File: src/rtl/noise_downsample.sv
// Integrate-and-dump I/Q decimator: sums N samples, rounds, shifts and saturates to +/-(2^(DATA_BITS-1)-1).
// Output one clock after the last contributing sample; no backpressure, sample_valid is a strobe.
module noise_downsample #(
    parameter int IN_BITS   = 8,
    parameter int DATA_BITS = 6,
    parameter int CNT_WIDTH = 8
) (
    input  logic                        clk,
    input  logic                        rst_b,
    input  logic                        enable,
    input  logic                        sample_valid,
    input  logic signed [IN_BITS-1:0]   i_data_in,
    input  logic signed [IN_BITS-1:0]   q_data_in,
    input  logic        [CNT_WIDTH-1:0] down_factor,
    input  logic        [3:0]           shift_bits,
    input  logic        [3:0]           chip_ratio,
    input  logic                        clear_sat,
    output logic                        data_down_en,
    output logic signed [DATA_BITS-1:0] i_data_down,
    output logic signed [DATA_BITS-1:0] q_data_down,
    output logic                        shift_code,
    output logic        [15:0]          sat_count
);

    localparam int ACC_W = IN_BITS + CNT_WIDTH;
    // One extra bit so the rounding offset cannot wrap a full-scale sum.
    localparam int RND_W = ACC_W + 1;
    localparam logic signed [RND_W-1:0] SAT_MAX = RND_W'((1 << (DATA_BITS - 1)) - 1);
    localparam logic signed [RND_W-1:0] SAT_MIN = -SAT_MAX;

    typedef enum logic {S_IDLE, S_ACC} state_t;

    state_t                      state_q, state_d;
    logic signed [ACC_W-1:0]     acc_i_q, acc_i_d;
    logic signed [ACC_W-1:0]     acc_q_q, acc_q_d;
    logic        [CNT_WIDTH-1:0] cnt_q, cnt_d;
    logic        [CNT_WIDTH-1:0] period_q, period_d;
    logic        [3:0]           chip_cnt_q, chip_cnt_d;
    logic        [3:0]           chip_period_q, chip_period_d;
    logic                        den_q, den_d;
    logic                        sc_q, sc_d;
    logic signed [DATA_BITS-1:0] i_out_q, i_out_d;
    logic signed [DATA_BITS-1:0] q_out_q, q_out_d;
    logic        [15:0]          sat_cnt_q, sat_cnt_d;

    logic signed [ACC_W-1:0]     sum_i;
    logic signed [ACC_W-1:0]     sum_q;
    logic signed [DATA_BITS-1:0] i_scaled;
    logic signed [DATA_BITS-1:0] q_scaled;
    logic                        i_sat;
    logic                        q_sat;
    logic                        dump;

    function automatic logic signed [DATA_BITS-1:0] scale_sat(
        input  logic signed [ACC_W-1:0] sum,
        input  logic        [3:0]       sh,
        output logic                    sat
    );
        logic signed [RND_W-1:0] ext;
        logic signed [RND_W-1:0] res;
        ext = {sum[ACC_W-1], sum};
        if (sh != 4'd0) begin
            ext = ext + (RND_W'(1) << (sh - 4'd1));
        end
        res = ext >>> sh;
        sat = 1'b1;
        if (res > SAT_MAX) begin
            scale_sat = SAT_MAX[DATA_BITS-1:0];
        end else if (res < SAT_MIN) begin
            scale_sat = SAT_MIN[DATA_BITS-1:0];
        end else begin
            scale_sat = res[DATA_BITS-1:0];
            sat       = 1'b0;
        end
    endfunction

    assign sum_i = acc_i_q + {{CNT_WIDTH{i_data_in[IN_BITS-1]}}, i_data_in};
    assign sum_q = acc_q_q + {{CNT_WIDTH{q_data_in[IN_BITS-1]}}, q_data_in};

    always_comb begin
        i_scaled = scale_sat(sum_i, shift_bits, i_sat);
        q_scaled = scale_sat(sum_q, shift_bits, q_sat);
    end

    always_comb begin
        state_d       = state_q;
        acc_i_d       = acc_i_q;
        acc_q_d       = acc_q_q;
        cnt_d         = cnt_q;
        period_d      = period_q;
        chip_cnt_d    = chip_cnt_q;
        chip_period_d = chip_period_q;
        den_d         = 1'b0;
        sc_d          = 1'b0;
        i_out_d       = i_out_q;
        q_out_d       = q_out_q;
        sat_cnt_d     = sat_cnt_q;
        dump          = 1'b0;

        case (state_q)
            S_IDLE: begin
                acc_i_d    = '0;
                acc_q_d    = '0;
                cnt_d      = '0;
                chip_cnt_d = '0;
                if (enable) begin
                    state_d       = S_ACC;
                    period_d      = down_factor;
                    chip_period_d = chip_ratio;
                end
            end
            S_ACC: begin
                if (!enable) begin
                    // Partial period is discarded, nothing is emitted.
                    state_d    = S_IDLE;
                    acc_i_d    = '0;
                    acc_q_d    = '0;
                    cnt_d      = '0;
                    chip_cnt_d = '0;
                end else if (sample_valid) begin
                    if (cnt_q == period_q) begin
                        dump     = 1'b1;
                        den_d    = 1'b1;
                        i_out_d  = i_scaled;
                        q_out_d  = q_scaled;
                        acc_i_d  = '0;
                        acc_q_d  = '0;
                        cnt_d    = '0;
                        period_d = down_factor;
                        if (chip_cnt_q == chip_period_q) begin
                            sc_d          = 1'b1;
                            chip_cnt_d    = '0;
                            chip_period_d = chip_ratio;
                        end else begin
                            chip_cnt_d = chip_cnt_q + 4'd1;
                        end
                    end else begin
                        acc_i_d = sum_i;
                        acc_q_d = sum_q;
                        cnt_d   = cnt_q + 1'b1;
                    end
                end
            end
            default: state_d = S_IDLE;
        endcase

        if (clear_sat) begin
            sat_cnt_d = '0;
        end else if (dump && (i_sat || q_sat) && (sat_cnt_q != 16'hFFFF)) begin
            sat_cnt_d = sat_cnt_q + 16'd1;
        end
    end

    always_ff @(posedge clk or negedge rst_b) begin
        if (!rst_b) begin
            state_q       <= S_IDLE;
            acc_i_q       <= '0;
            acc_q_q       <= '0;
            cnt_q         <= '0;
            period_q      <= '0;
            chip_cnt_q    <= '0;
            chip_period_q <= '0;
            den_q         <= 1'b0;
            sc_q          <= 1'b0;
            i_out_q       <= '0;
            q_out_q       <= '0;
            sat_cnt_q     <= '0;
        end else begin
            state_q       <= state_d;
            acc_i_q       <= acc_i_d;
            acc_q_q       <= acc_q_d;
            cnt_q         <= cnt_d;
            period_q      <= period_d;
            chip_cnt_q    <= chip_cnt_d;
            chip_period_q <= chip_period_d;
            den_q         <= den_d;
            sc_q          <= sc_d;
            i_out_q       <= i_out_d;
            q_out_q       <= q_out_d;
            sat_cnt_q     <= sat_cnt_d;
        end
    end

    assign data_down_en = den_q;
    assign shift_code   = sc_q;
    assign i_data_down  = i_out_q;
    assign q_data_down  = q_out_q;
    assign sat_count    = sat_cnt_q;

endmodule

File: config.mk
export PLATFORM = ihp-sg13g2
export DESIGN_NAME = noise_downsample
export DESIGN_NICKNAME = d
export VERILOG_FILES = /design/src/rtl/noise_downsample.sv
export SDC_FILE = /design/constraint.sdc
export NUM_CORES = 1
export LEC_CHECK = 0
export BUFFER_PORTS_ARGS = -buffer_cell sg13g2_buf_2
export CAP_MARGIN = 20
export CORE_MARGIN = 30
export CORE_UTILIZATION = 35
export DETAILED_ROUTE_END_ITERATION = 8
export PLACE_DENSITY = 0.59
export SLEW_MARGIN = 15
export SYNTH_ARGS = -nofsm -noshare
export SYNTH_HDL_FRONTEND = slang
export SYNTH_SLANG_ARGS = --single-unit
File: constraint.sdc
create_clock -name clk -period 4.3 [get_ports clk]
set_clock_uncertainty 0.2 [all_clocks]
set_input_delay 0.86 -clock clk [delete_from_list [all_inputs] [get_ports clk]]
set_output_delay 0.86 -clock clk [all_outputs]
set_load 0.02 [all_outputs]
Word-level counts from Yosys, hierarchy flattened:

Cells that the tools add are included.

* word-level logic and storage cells: 97
* register bits: 87
* output and inout port bits: 30
* bits of input ports: 37

* muxes and demuxes: 50
* equal/unequal tests: 10
* magnitude comparators: 4
* bitwise gates (word level): 1
* shift operators: 3
* reductions and logical operators: 9
* add/subtract/negate cells: 8

Operators by type and width (number)
* two-way mux 16 bit: 8
* case mux 16 bit (2 select lines): 2
* two-way mux 8 bit: 7
* two-way mux 4 bit: 9
* adder 16 x 17 -> 17 bit: 2
* > comparator 17 x 6 -> 1 bit (second input constant): 2
* < comparator 17 x 6 -> 1 bit (second input constant): 2
* two-way mux 17 bit: 2
* >>> shifter 17 x 4 -> 17 bit: 2
* adder 16 bit: 2
* case mux 8 bit (2 select lines): 2
* two-way mux 6 bit: 4
* << shifter 1 x 4 -> 17 bit (first input constant): 1
* adder 16 x 1 -> 16 bit (second input constant): 1
* inequality test 16 bit (second input constant): 1
* case mux 4 bit (2 select lines): 2
* two-way mux 1 bit: 14
* adder 8 x 1 -> 8 bit (second input constant): 1
* == test 8 bit: 1
* AND reduction 4 bit: 2
* inequality test 2 bit (second input constant): 3
* AND reduction 5 bit: 1
* adder 4 x 1 -> 4 bit (second input constant): 1
* == test 4 bit: 1
* other kinds (10): 12

Logic depth before layout (Yosys ltp):

Gate-level depths: netlist of run 1.

* word-level depth: 13
* gate-level depth with buffers: 32
* gate-level depth less buffers: 18

Worst setup path before layout of run 1:

Ideal clock, no wire load.

* path type: input to register
* from: input port q_data_in[1]
* to: register sat_cnt_q[7] (netlist: sat_count[7])
* required time: 3978 ps
* cell stages on the path: 30
* path slack: 14 ps
* path buffers: 12
* arrival: 3964 ps
* library setup time: 122 ps
* cells stage by stage: buf_8 > a22oi_1 > buf_4 > o21ai_1 > nand3_1 > buf_8 > a21o_1 > buf_8 > buf_16 > a22oi_1 > buf_1 > or3_1 > and4_1 > buf_2 > or2_1 > buf_2 > nand4_1 > buf_2 > a221oi_1 > buf_2 > buf_8 > a21oi_1 > a221oi_1 > nand4_1 > a221oi_1 > a221oi_1 > and3_1 > buf_8 > nor4_2 > mux2_1

* longest elaborated chain between the ends: 11
* elaborated cells between the ends (all ways): 12
* classes of those cells: 2 x add/sub; 2 x order compare; 1 x shift; 3 x mux; 4 x reduce/logical

Ends and longest elaborated chain
* start: declaration: line 13 `input logic signed [IN_BITS-1:0] q_data_in,`
* adder 16 bit *: line 78 `assign sum_q = acc_q_q + {{CNT_WIDTH{q_data_in[IN_BITS-1]}}, q_data_in};`
* adder 16 x 17 -> 17 bit: line 63 `ext = ext + (RND_W'(1) << (sh - 4'd1));`
* two-way mux 17 bit *: line 62 `if (sh != 4'd0) begin`
* >>> shifter 17 x 4 -> 17 bit *: line 65 `res = ext >>> sh;`
* < comparator 17 x 6 -> 1 bit: line 69 `end else if (res < SAT_MIN) begin`
* two-way mux 1 bit: line 69
* two-way mux 1 bit *: line 67 `if (res > SAT_MAX) begin`
* logical OR 1 bit *: line 149 `end else if (dump && (i_sat || q_sat) && (sat_cnt_q != 16'hFFFF)) begin`
* logical AND 1 bit * (2 in series): line 149
* nonzero test 2 bit (no line) *
* end signal: assignment: line 180 `sat_cnt_q <= sat_cnt_d;`
* end: declaration: line 44 `logic [15:0] sat_cnt_q, sat_cnt_d;`

Every way passes the cells marked *; elsewhere a longest branch is shown, timed or not.
A chain may end at the register's enable or synchronous reset.

Final worst setup path of run 1:

* from: input port q_data_in[1]
* to: register sat_cnt_q[3] (netlist: sat_count[3])

Same word-level chain as after synthesis.

==> flow_summary.json, run 1 <==
{
  "pre_cts_ws_ps": -380.6,
  "pin_count": 67,
  "setup_viol": 14,
  "antenna_found_initial": 0,
  "relSlewSlack_pct": 81.24,
  "finalWorstSetupSlack_ps": -44.66,
  "r2r_start": "acc_q_q[1]",
  "violations": "fanout limit, setup timing",
  "regArea_sq_mm": 0.004262,
  "fin_util_pct": 41.35,
  "worst_setup_path_start_kind": "input port",
  "crit_top_cell": "a221oi_1",
  "avgSynthCellArea_sq_um": 12.41,
  "rrSetupSlack_ps": 270,
  "fin_area_sq_mm": 0.02429,
  "peakVddDrop_v": 0.003345,
  "grt_max_degree": 17,
  "multi_input_area_sq_mm": 0.01356,
  "drv_fanout": 1,
  "n_antenna_cell": 0,
  "clkSinkCount": 87,
  "ys_types": 37,
  "vias_per_cell": 6.392,
  "htree_levels": 4,
  "clk_latency_ps": 310,
  "rows": 64,
  "hold_viol": 0,
  "cts_tree": "done",
  "layout_common_cells": "516 x buf_1, 163 x nand2_1, 145 x nor2_1",
  "crit_type": "in -> reg",
  "hold_path_class": "reg -> reg",
  "hpwl_um": 45310,
  "syn-num-nets": 1707,
  "required_ps": 4290,
  "drt_iter0_drc": 849,
  "endpoint_kind": "register",
  "drc": 0,
  "grt_pass1_vias": 13090,
  "initial_core_util_pct": 35.27,
  "cp_num_buf_inv": 7,
  "hold_ws_ps": 83.43,
  "seq_area_frac_synth_pct": 20.57,
  "reg2reg_to": "sat_count[3]",
  "die_w_um": 303.3,
  "maxSlewViolCount": 0,
  "cp.depth": 25,
  "min_from": "i_data_down[5]",
  "track_usage_pct": 7.540,
  "syn2layout_area_growth_pct": 17.24,
  "clk_path_buf_depth": 2,
  "status": "finished with violations",
  "nNetsFinal": 2142,
  "endpoint": "sat_count[3]",
  "dpl_cell_area_sq_mm": 0.02298,
  "synth-seq-cells": 87,
  "grt_remaining_overflow": 0,
  "crit_family": "compound AO/OA/AOI/OAI gates",
  "clkTransAtPathRegs_ps": 30,
  "firstDrtPassIters": 5,
  "period_share_pct": 101.0,
  "syn-instance-count": 1670,
  "routedWlPerCell_um": 25.76,
  "vias": 13500,
  "n_fill_cell": 3880,
  "globalplace.congestion": 0.5345,
  "core_area_sq_mm": 0.05876,
  "fmax_mhz": 230.2,
  "root_buffer": "buf_8",
  "portBuffers": 66,
  "dieArea_sq_mm": 0.09201,
  "grt_pass1_wl_um": 83980,
  "startpoint": "q_data_in[1]",
  "min_period_ps": 4345,
  "postRouteAntennaNets": 0,
  "hold_buffers": 0,
  "rsz0062_at_grt": "true",
  "p_leak_uw": 2.247,
  "slowest_stage": "a221oi_1",
  "ff2ff_path_depth": 24,
  "critPathMaxStageDelay_ps": 230,
  "die_h_um": 303.3,
  "critical_path.max_fanout": 8,
  "arrival_ps": 4340,
  "drive_gt1_share_pct": 10.42,
  "cap_violations": 0,
  "power_density_mw_per_mm2": 123.2,
  "worstMarginPinSlew_ps": 470.3,
  "tap_cells": 0,
  "synth_area_sq_mm": 0.02072,
  "numCtsBuffers": 17,
  "final_common_cell": "buf_1",
  "synth_warnings": 1,
  "drt-total-wl_um": 54410
}
[state kept, by name, summed over array words and instances, names as in the netlist]
register and flops:
acc_i_q 16, acc_q_q 16, sat_count 16, cnt_q 8, period_q 8, i_data_down 6, q_data_down 6, chip_cnt_q 4
chip_period_q 4, data_down_en 1, shift_code 1, state_q 1
[stage by stage]
step / std cells / setup TNS, ps / total power [uW]
after floorplan: 1670 / 0 / 1806
after global placement: 2051 / -6332 / 2073
after detailed placement: 2051 / -6693 / 2089
after CTS: 2084 / 0 / 2961
after global routing: 2112 / -3293 / 3141
final: 2112 / -296.4 / 2994
[cell type report]
type                            instances  area share (%)
Inverter                               55           1.240
Multi-Input combinational cell       1278           55.80
Timing Repair Buffer                  666           22.14
Clock inverter                          9          0.2016
Sequential cell                        87           17.54
Clock buffer                           17           3.084
[synthesized netlist by cell type, drive strengths merged]
cell | number | area share (%)
a21o | 41 | 2.5
a21oi | 116 | 5.6
a221oi | 72 | 5.0
a22oi | 37 | 1.9
and2 | 45 | 2.0
and3 | 25 | 1.5
and4 | 18 | 1.3
buf | 250 | 13
dfrbpq | 87 | 21
inv | 55 | 1.5
mux2 | 49 | 4.3
mux4 | 8 | 1.5
nand2 | 168 | 5.9
nand2b | 31 | 1.4
nand3 | 83 | 3.6
nand3b | 12 | 0.74
nand4 | 30 | 1.6
nor2 | 150 | 5.3
nor2b | 12 | 0.53
nor3 | 68 | 3.2
nor4 | 24 | 1.5
o21ai | 137 | 6.0
or2 | 26 | 1.1
or3 | 31 | 1.9
or4 | 10 | 0.70
xnor2 | 54 | 3.8
xor2 | 31 | 2.2
[worst reg2reg max path: cells and delay by family (launching register included)]
kind / cells / stage delay [ps]
compound gates: 9 / 1440
simple gates: 8 / 1240
mux: 1 / 140
flops: 1 / 240
buf+inv: 6 / 670
[worst min path at each step]
| stage | endpoint | slack [ps] | cells past startpoint |
|---|---|---|---|
| final | i_data_down[5] | 80 | 2 |
| after global routing | i_data_down[2] | 110 | 2 |
| after CTS | i_data_down[5] | 90 | 2 |
| after floorplan | acc_i_q[15] | 70 | 2 |
| after global placement | i_data_down[1] | 70 | 2 |
| after detailed placement | i_data_down[5] | 80 | 2 |
[timing repair]
item                                    4_1_cts  5_1_grt
endpoints found under the setup margin       16       21
pin swaps                                     5       69
gates resized for setup                       5       31
setup buffers                                 7       32
[where the power goes]
part / internal [uW] / switching, uW
Sequential: 1150 / 22.7
Combinational: 425 / 541
Clock: 564 / 294
[kinds of logic after synthesis]
family          share of synthesized area, %
simple gates                           32.27
compound gates                         21.10
flops                                  20.57
mux                                    5.762
xor+xnor                               5.954
buf+inv                                14.35
[layer usage]
metal / vias up / routed length [um] / track usage (%)
Metal5: - / 242 / 0.07745
Metal3: 518 / 24760 / 12.40
Metal4: 15 / 3540 / 0.3726
Metal2: 6196 / 25870 / 17.87
Metal1: 6770 / - / -
Power figures use the tool's default switching activity.
==> run 2: changes to the inputs <==
--- a/config.mk
+++ b/config.mk
@@ -11,6 +11,7 @@
 export CORE_UTILIZATION = 35
 export DETAILED_ROUTE_END_ITERATION = 8
 export PLACE_DENSITY = 0.59
+export RECOVER_POWER = 50
 export SLEW_MARGIN = 15
 export SYNTH_ARGS = -nofsm -noshare
 export SYNTH_HDL_FRONTEND = slang
==> run 2 against run 1 <==
Net effect:
- the run still ends with fanout limit, setup timing unresolved
- critical path depth stayed put
- via count is 0.21% higher
- flip-flop and latch count stayed put
- cell count stayed put
- register-to-register slack hardly changed
- power hardly changed
- die area stayed put
- largest cell class unchanged
==> flow_summary.json, run 2 (synthesized netlist as in run 1, its figures left out) <==
{
  "worst_setup_path_start_kind": "input port",
  "core_area_sq_mm": 0.05876,
  "peakVddDrop_v": 0.003343,
  "multi_input_area_sq_mm": 0.01356,
  "period_share_pct": 101.2,
  "min_period_ps": 4351,
  "antenna_found_initial": 0,
  "numCtsBuffers": 17,
  "worstMarginPinSlew_ps": 467.4,
  "drc": 0,
  "drt_iter0_drc": 800,
  "die_w_um": 303.3,
  "fmax_mhz": 229.8,
  "grtUsagemetal4_pct": 0.3726,
  "crit_family": "compound AO/OA/AOI/OAI gates",
  "rsz0062_at_grt": "true",
  "dpl_cell_area_sq_mm": 0.02298,
  "drive_gt1_share_pct": 9.470,
  "n_antenna_cell": 0,
  "syn2layout_area_growth_pct": 17.06,
  "grt_pass1_wl_um": 83980,
  "die_h_um": 303.3,
  "status": "finished with violations",
  "n_fill_cell": 3887,
  "layout_common_cells": "536 x buf_1, 163 x nand2_1, 145 x nor2_1",
  "track_usage_pct": 7.540,
  "hpwl_um": 45310,
  "dieArea_sq_mm": 0.09201,
  "cp_num_buf_inv": 7,
  "hold_path_class": "reg -> reg",
  "vias_per_cell": 6.405,
  "hold_ws_ps": 82.12,
  "routedWlPerCell_um": 25.78,
  "tap_cells": 0,
  "crit_top_cell": "a221oi_1",
  "violations": "fanout limit, setup timing",
  "critical_path.max_fanout": 8,
  "pin_count": 67,
  "rows": 64,
  "power_density_mw_per_mm2": 123.3,
  "grt_use_metal2_pct": 17.87,
  "final_common_cell": "buf_1",
  "slowest_stage": "a221oi_1",
  "setup_viol": 14,
  "finalSetupTns_ps": -398.0,
  "relSlewSlack_pct": 81.36,
  "grt_remaining_overflow": 0,
  "regArea_sq_mm": 0.004262,
  "dr_wl_metal3_um": 24760,
  "firstDrtPassIters": 5,
  "drt-total-wl_um": 54440,
  "wl_metal2_um": 26000,
  "grt_max_degree": 17,
  "arrival_ps": 4340,
  "initial_core_util_pct": 35.27,
  "critPathMaxStageDelay_ps": 230,
  "wl_metal4_um": 3464,
  "root_buffer": "buf_8",
  "use_metal3_pct": 12.40,
  "fin_area_sq_mm": 0.02426,
  "vias": 13530,
  "clkTransAtPathRegs_ps": 30,
  "cts_tree": "done",
  "clk_latency_ps": 310,
  "cap_violations": 0,
  "clkSinkCount": 87,
  "required_ps": 4290,
  "endpoint_kind": "register",
  "p_leak_uw": 2.247,
  "grt_busiest_layer": "Metal2",
  "maxSlewViolCount": 0,
  "nNetsFinal": 2142,
  "hold_viol": 0,
  "grt_pass1_vias": 13090,
  "drv_fanout": 1,
  "finalWorstSetupSlack_ps": -51.27,
  "globalplace.congestion": 0.5345,
  "clk_path_buf_depth": 2,
  "htree_levels": 4,
  "crit_type": "in -> reg",
  "portBuffers": 66,
  "postRouteAntennaNets": 0
}
-- run 2: cell types whose count changed in the layout (fill, tap and decap cells not counted) --
cell   delta
buf_1    +20
buf_2    -20
-- run 2: cell type report --
class | instances | share of cell area [%]
inverter | 55 | 1.242
timing repair buffer | 666 | 22.02
clock inverter | 9 | 0.2019
sequential | 87 | 17.57
clock buffer | 17 | 3.089
multi-input combinational | 1278 | 55.88
-- run 2: path summary, 6_finish.rpt --
kind	endpoint	startpoint	cells after the start	slack, ps
max	sat_count[7]	q_data_in[1]	25	-50
min reg2reg	i_data_down[5]	i_data_down[5]	2	80
max reg2reg	sat_count[7]	acc_q_q[1]	24	260
min in group asynchronous	sat_count[11]	rst_b	1	670
min	i_data_down[5]	i_data_down[5]	2	80
max in group asynchronous	acc_q_q[11]	rst_b	4	2400
-- run 2: tightest hold or removal path: stages (launching register included) --
cell and delay [ps]:
dfrbpq_1 180, nand2_1 40, o21ai_1 40
-- run 2: what timing repair did --
action	in CTS	in global routing
hold buffers	0	0
pin swaps	5	69
gates resized for setup	5	31
endpoints found under the hold margin	0	0
endpoints found under the setup margin	16	21
setup buffers	7	32
-- run 2: stage by stage --
step                utilization (%)  std cells  total power [uW]  setup WS, ps
finish                        41.29       2112              2992        -51.27
global route                  41.29       2112              3139        -236.8
CTS                           40.59       2084              2961         1.067
detailed placement            39.12       2051              2089        -380.6
global placement              39.12       2051              2073        -357.1
floorplan                         -       1670              1806         14.08
-- run 2: metal layers --
layer   vias up  part of all wire, %
Metal1     6771                    -
Metal5        -                 0.38
Metal4       15                  6.4
Metal2     6200                   48
Metal3      541                   45
-- run 2: where the power goes --
| part | switching, uW | internal (uW) |
|---|---|---|
| clock network | 293 | 564 |
| registers | 22.8 | 1150 |
| logic | 541 | 423 |
==> run 3: changes to the inputs <==
--- a/config.mk
+++ b/config.mk
@@ -5,9 +5,8 @@
 export SDC_FILE = /design/constraint.sdc
 export NUM_CORES = 1
 export LEC_CHECK = 0
-export BUFFER_PORTS_ARGS = -buffer_cell sg13g2_buf_2
+export BUFFER_PORTS_ARGS = -buffer_cell sg13g2_buf_4
 export CAP_MARGIN = 20
-export CORE_MARGIN = 30
 export CORE_UTILIZATION = 35
 export DETAILED_ROUTE_END_ITERATION = 8
 export PLACE_DENSITY = 0.59
==> run 3 against run 2 <==
Net effect:
- the run ends with fanout limit unresolved
- non-clock buffer count is 16 lower
- critical path type unchanged
- critical path depth increased by 2
- hold slack better by 6.1 ps
- fmax increased by 1.4%
- cell count is 0.76% lower
- sequential share of layout area decreased by 0.16 points
- clock power up 2%
- critical endpoint is now sat_count[11]
==> flow_summary.json, run 3 (synthesized netlist as in run 1, its figures left out) <==
{
  "violations": "fanout limit",
  "grt_pass1_wl_um": 82300,
  "hold_path_class": "reg -> reg",
  "root_buffer": "buf_8",
  "clkSinkCount": 87,
  "setup_viol": 0,
  "peakVddDrop_v": 0.003883,
  "clkTransAtPathRegs_ps": 30,
  "startpoint": "q_data_in[1]",
  "core_area_sq_mm": 0.05876,
  "rrSetupSlack_ps": 340,
  "finalNonFillerCells": 2096,
  "r2r_start": "acc_q_q[1]",
  "die_w_um": 278.3,
  "cts_tree": "done",
  "rsz0062_at_grt": "true",
  "layout_common_cells": "522 x buf_1, 161 x nand2_1, 145 x nor2_1",
  "cap_violations": 0,
  "reg2reg_to": "sat_count[11]",
  "dr_wl_metal3_um": 25050,
  "maxSlewViolCount": 0,
  "crit_type": "in -> reg",
  "tap_cells": 0,
  "hold_depth": 2,
  "dp_cells": 2032,
  "min_to": "i_data_down[1]",
  "wl_metal2_um": 25640,
  "initial_core_util_pct": 35.27,
  "fmax_mhz": 233.0,
  "grt_max_degree": 17,
  "nNetsFinal": 2126,
  "ff2ff_path_depth": 26,
  "hold_ws_ps": 88.26,
  "firstDrtPassIters": 5,
  "fin_area_sq_mm": 0.02448,
  "finalSetupTns_ps": 0,
  "relSlewSlack_pct": 85.77,
  "numCtsBuffers": 17,
  "status": "finished with violations",
  "switchingPower_uw": 874.5,
  "required_ps": 4270,
  "final_common_cell": "buf_1",
  "worst_setup_path_start_kind": "input port",
  "dieArea_sq_mm": 0.07746,
  "htree_levels": 4,
  "worstMarginPinSlew_ps": 356.8,
  "dpl_cell_area_sq_mm": 0.02320,
  "drt_iter0_drc": 962,
  "clk_latency_ps": 310,
  "period_share_pct": 99.82,
  "hpwl_um": 43750,
  "power_density_mw_per_mm2": 123.2,
  "p_sw_share_pct": 29.00,
  "track_usage_pct": 8.897,
  "rows": 64,
  "pwr-share-clk_pct": 29.1,
  "endpoint_kind": "register",
  "portBuffers": 66,
  "drive_gt1_share_pct": 9.590,
  "syn2layout_area_growth_pct": 18.15,
  "vias_per_cell": 6.409,
  "vias": 13430,
  "globalplace.congestion": 0.5251,
  "drv_fanout": 1,
  "combPwrFrac_pct": 32.2,
  "drt-total-wl_um": 53520,
  "power_frac_seq_pct": 38.7,
  "arrival_ps": 4270,
  "die_h_um": 278.3,
  "min_period_ps": 4292,
  "p_leak_uw": 2.246,
  "hold_buffers": 0,
  "routedWlPerCell_um": 25.54,
  "min_from": "i_data_down[1]",
  "p_int_uw": 2139,
  "critical_path.max_fanout": 8,
  "postRouteAntennaNets": 0,
  "grt_remaining_overflow": 0,
  "pin_count": 67,
  "drc": 0,
  "hold_viol": 0,
  "grt_pass1_vias": 12870,
  "n_antenna_cell": 0,
  "antenna_found_initial": 0,
  "fin_util_pct": 41.67,
  "wl_metal4_um": 2731,
  "clk_path_buf_depth": 2
}
==> run 3: cell types whose count changed in the layout (fill, tap and decap cells not counted), sizes merged <==
| cell | before | now |
|---|---|---|
| buf | 683 | 667 |
==> run 3: stage by stage <==
stage / worst slack (ps) / total power (uW)
2_1_floorplan: 14.08 / 1806
3_3_place_gp: -299.4 / 2084
3_5_place_dp: -412.3 / 2098
4_1_cts: 16.86 / 2988
5_1_grt: -135.0 / 3160
6_report: 7.598 / 3016
==> run 3: worst max-delay path by stage <==
| stage | to |
|---|---|
| 6_report | sat_count[11] |
| 5_1_grt | sat_count[13] |
| 4_1_cts | sat_count[5] |
| 3_5_place_dp | sat_count[5] |
| 3_3_place_gp | sat_count[5] |
| 2_1_floorplan | sat_count[7] |
==> run 3: what timing repair did <==
action                                  4_1_cts  5_1_grt
endpoints found under the setup margin       15       25
resized for setup                             1       46
pin swaps                                     1       72
setup buffers                                 1       39
==> run 3: metal layers <==
layer,GRT usage (%),share of wire [%]
Metal3,15.13,47
Metal5,0,0.19
Metal4,0.2784,5.1
Metal2,20.68,48
==> run 3: power groups by stage <==
stage          logic (uW)  clock network [uW]  registers (uW)
2_1_floorplan         634                   0            1170
3_3_place_gp          906                   0            1180
3_5_place_dp          919                   0            1180
4_1_cts               925                 896            1170
5_1_grt              1060                 929            1170
6_report              971                 877            1170
==> run 3: layout make-up <==
| cell class | count | area [sq um] |
|---|---|---|
| Clock inverter | 9 | 48.99 |
| Timing Repair Buffer | 650 | 5554 |
| Inverter | 55 | 301.2 |
| Multi-Input combinational cell | 1278 | 13570 |
| Fill cell | 3825 | 34270 |
| Clock buffer | 17 | 749.3 |
| Sequential cell | 87 | 4262 |
==> run 3: worst max-delay path: stages <==
cell	delay (ps)
buf_16	50
a22oi_1	110
o21ai_1	160
nand3_1	160
buf_8	120
a21o_2	200
buf_2	110
a221oi_1	160
buf_2	120
nor3_2	40
nand3_1	60
buf_4	100
a221oi_1	110
or4_1	180
a221oi_1	260
buf_8	140
a221oi_1	70
o21ai_1	90
and4_1	180
nand4_1	160
a221oi_1	200
buf_2	130
and3_1	140
buf_8	100
buf_8	80
o21ai_1	70
a21oi_2	70
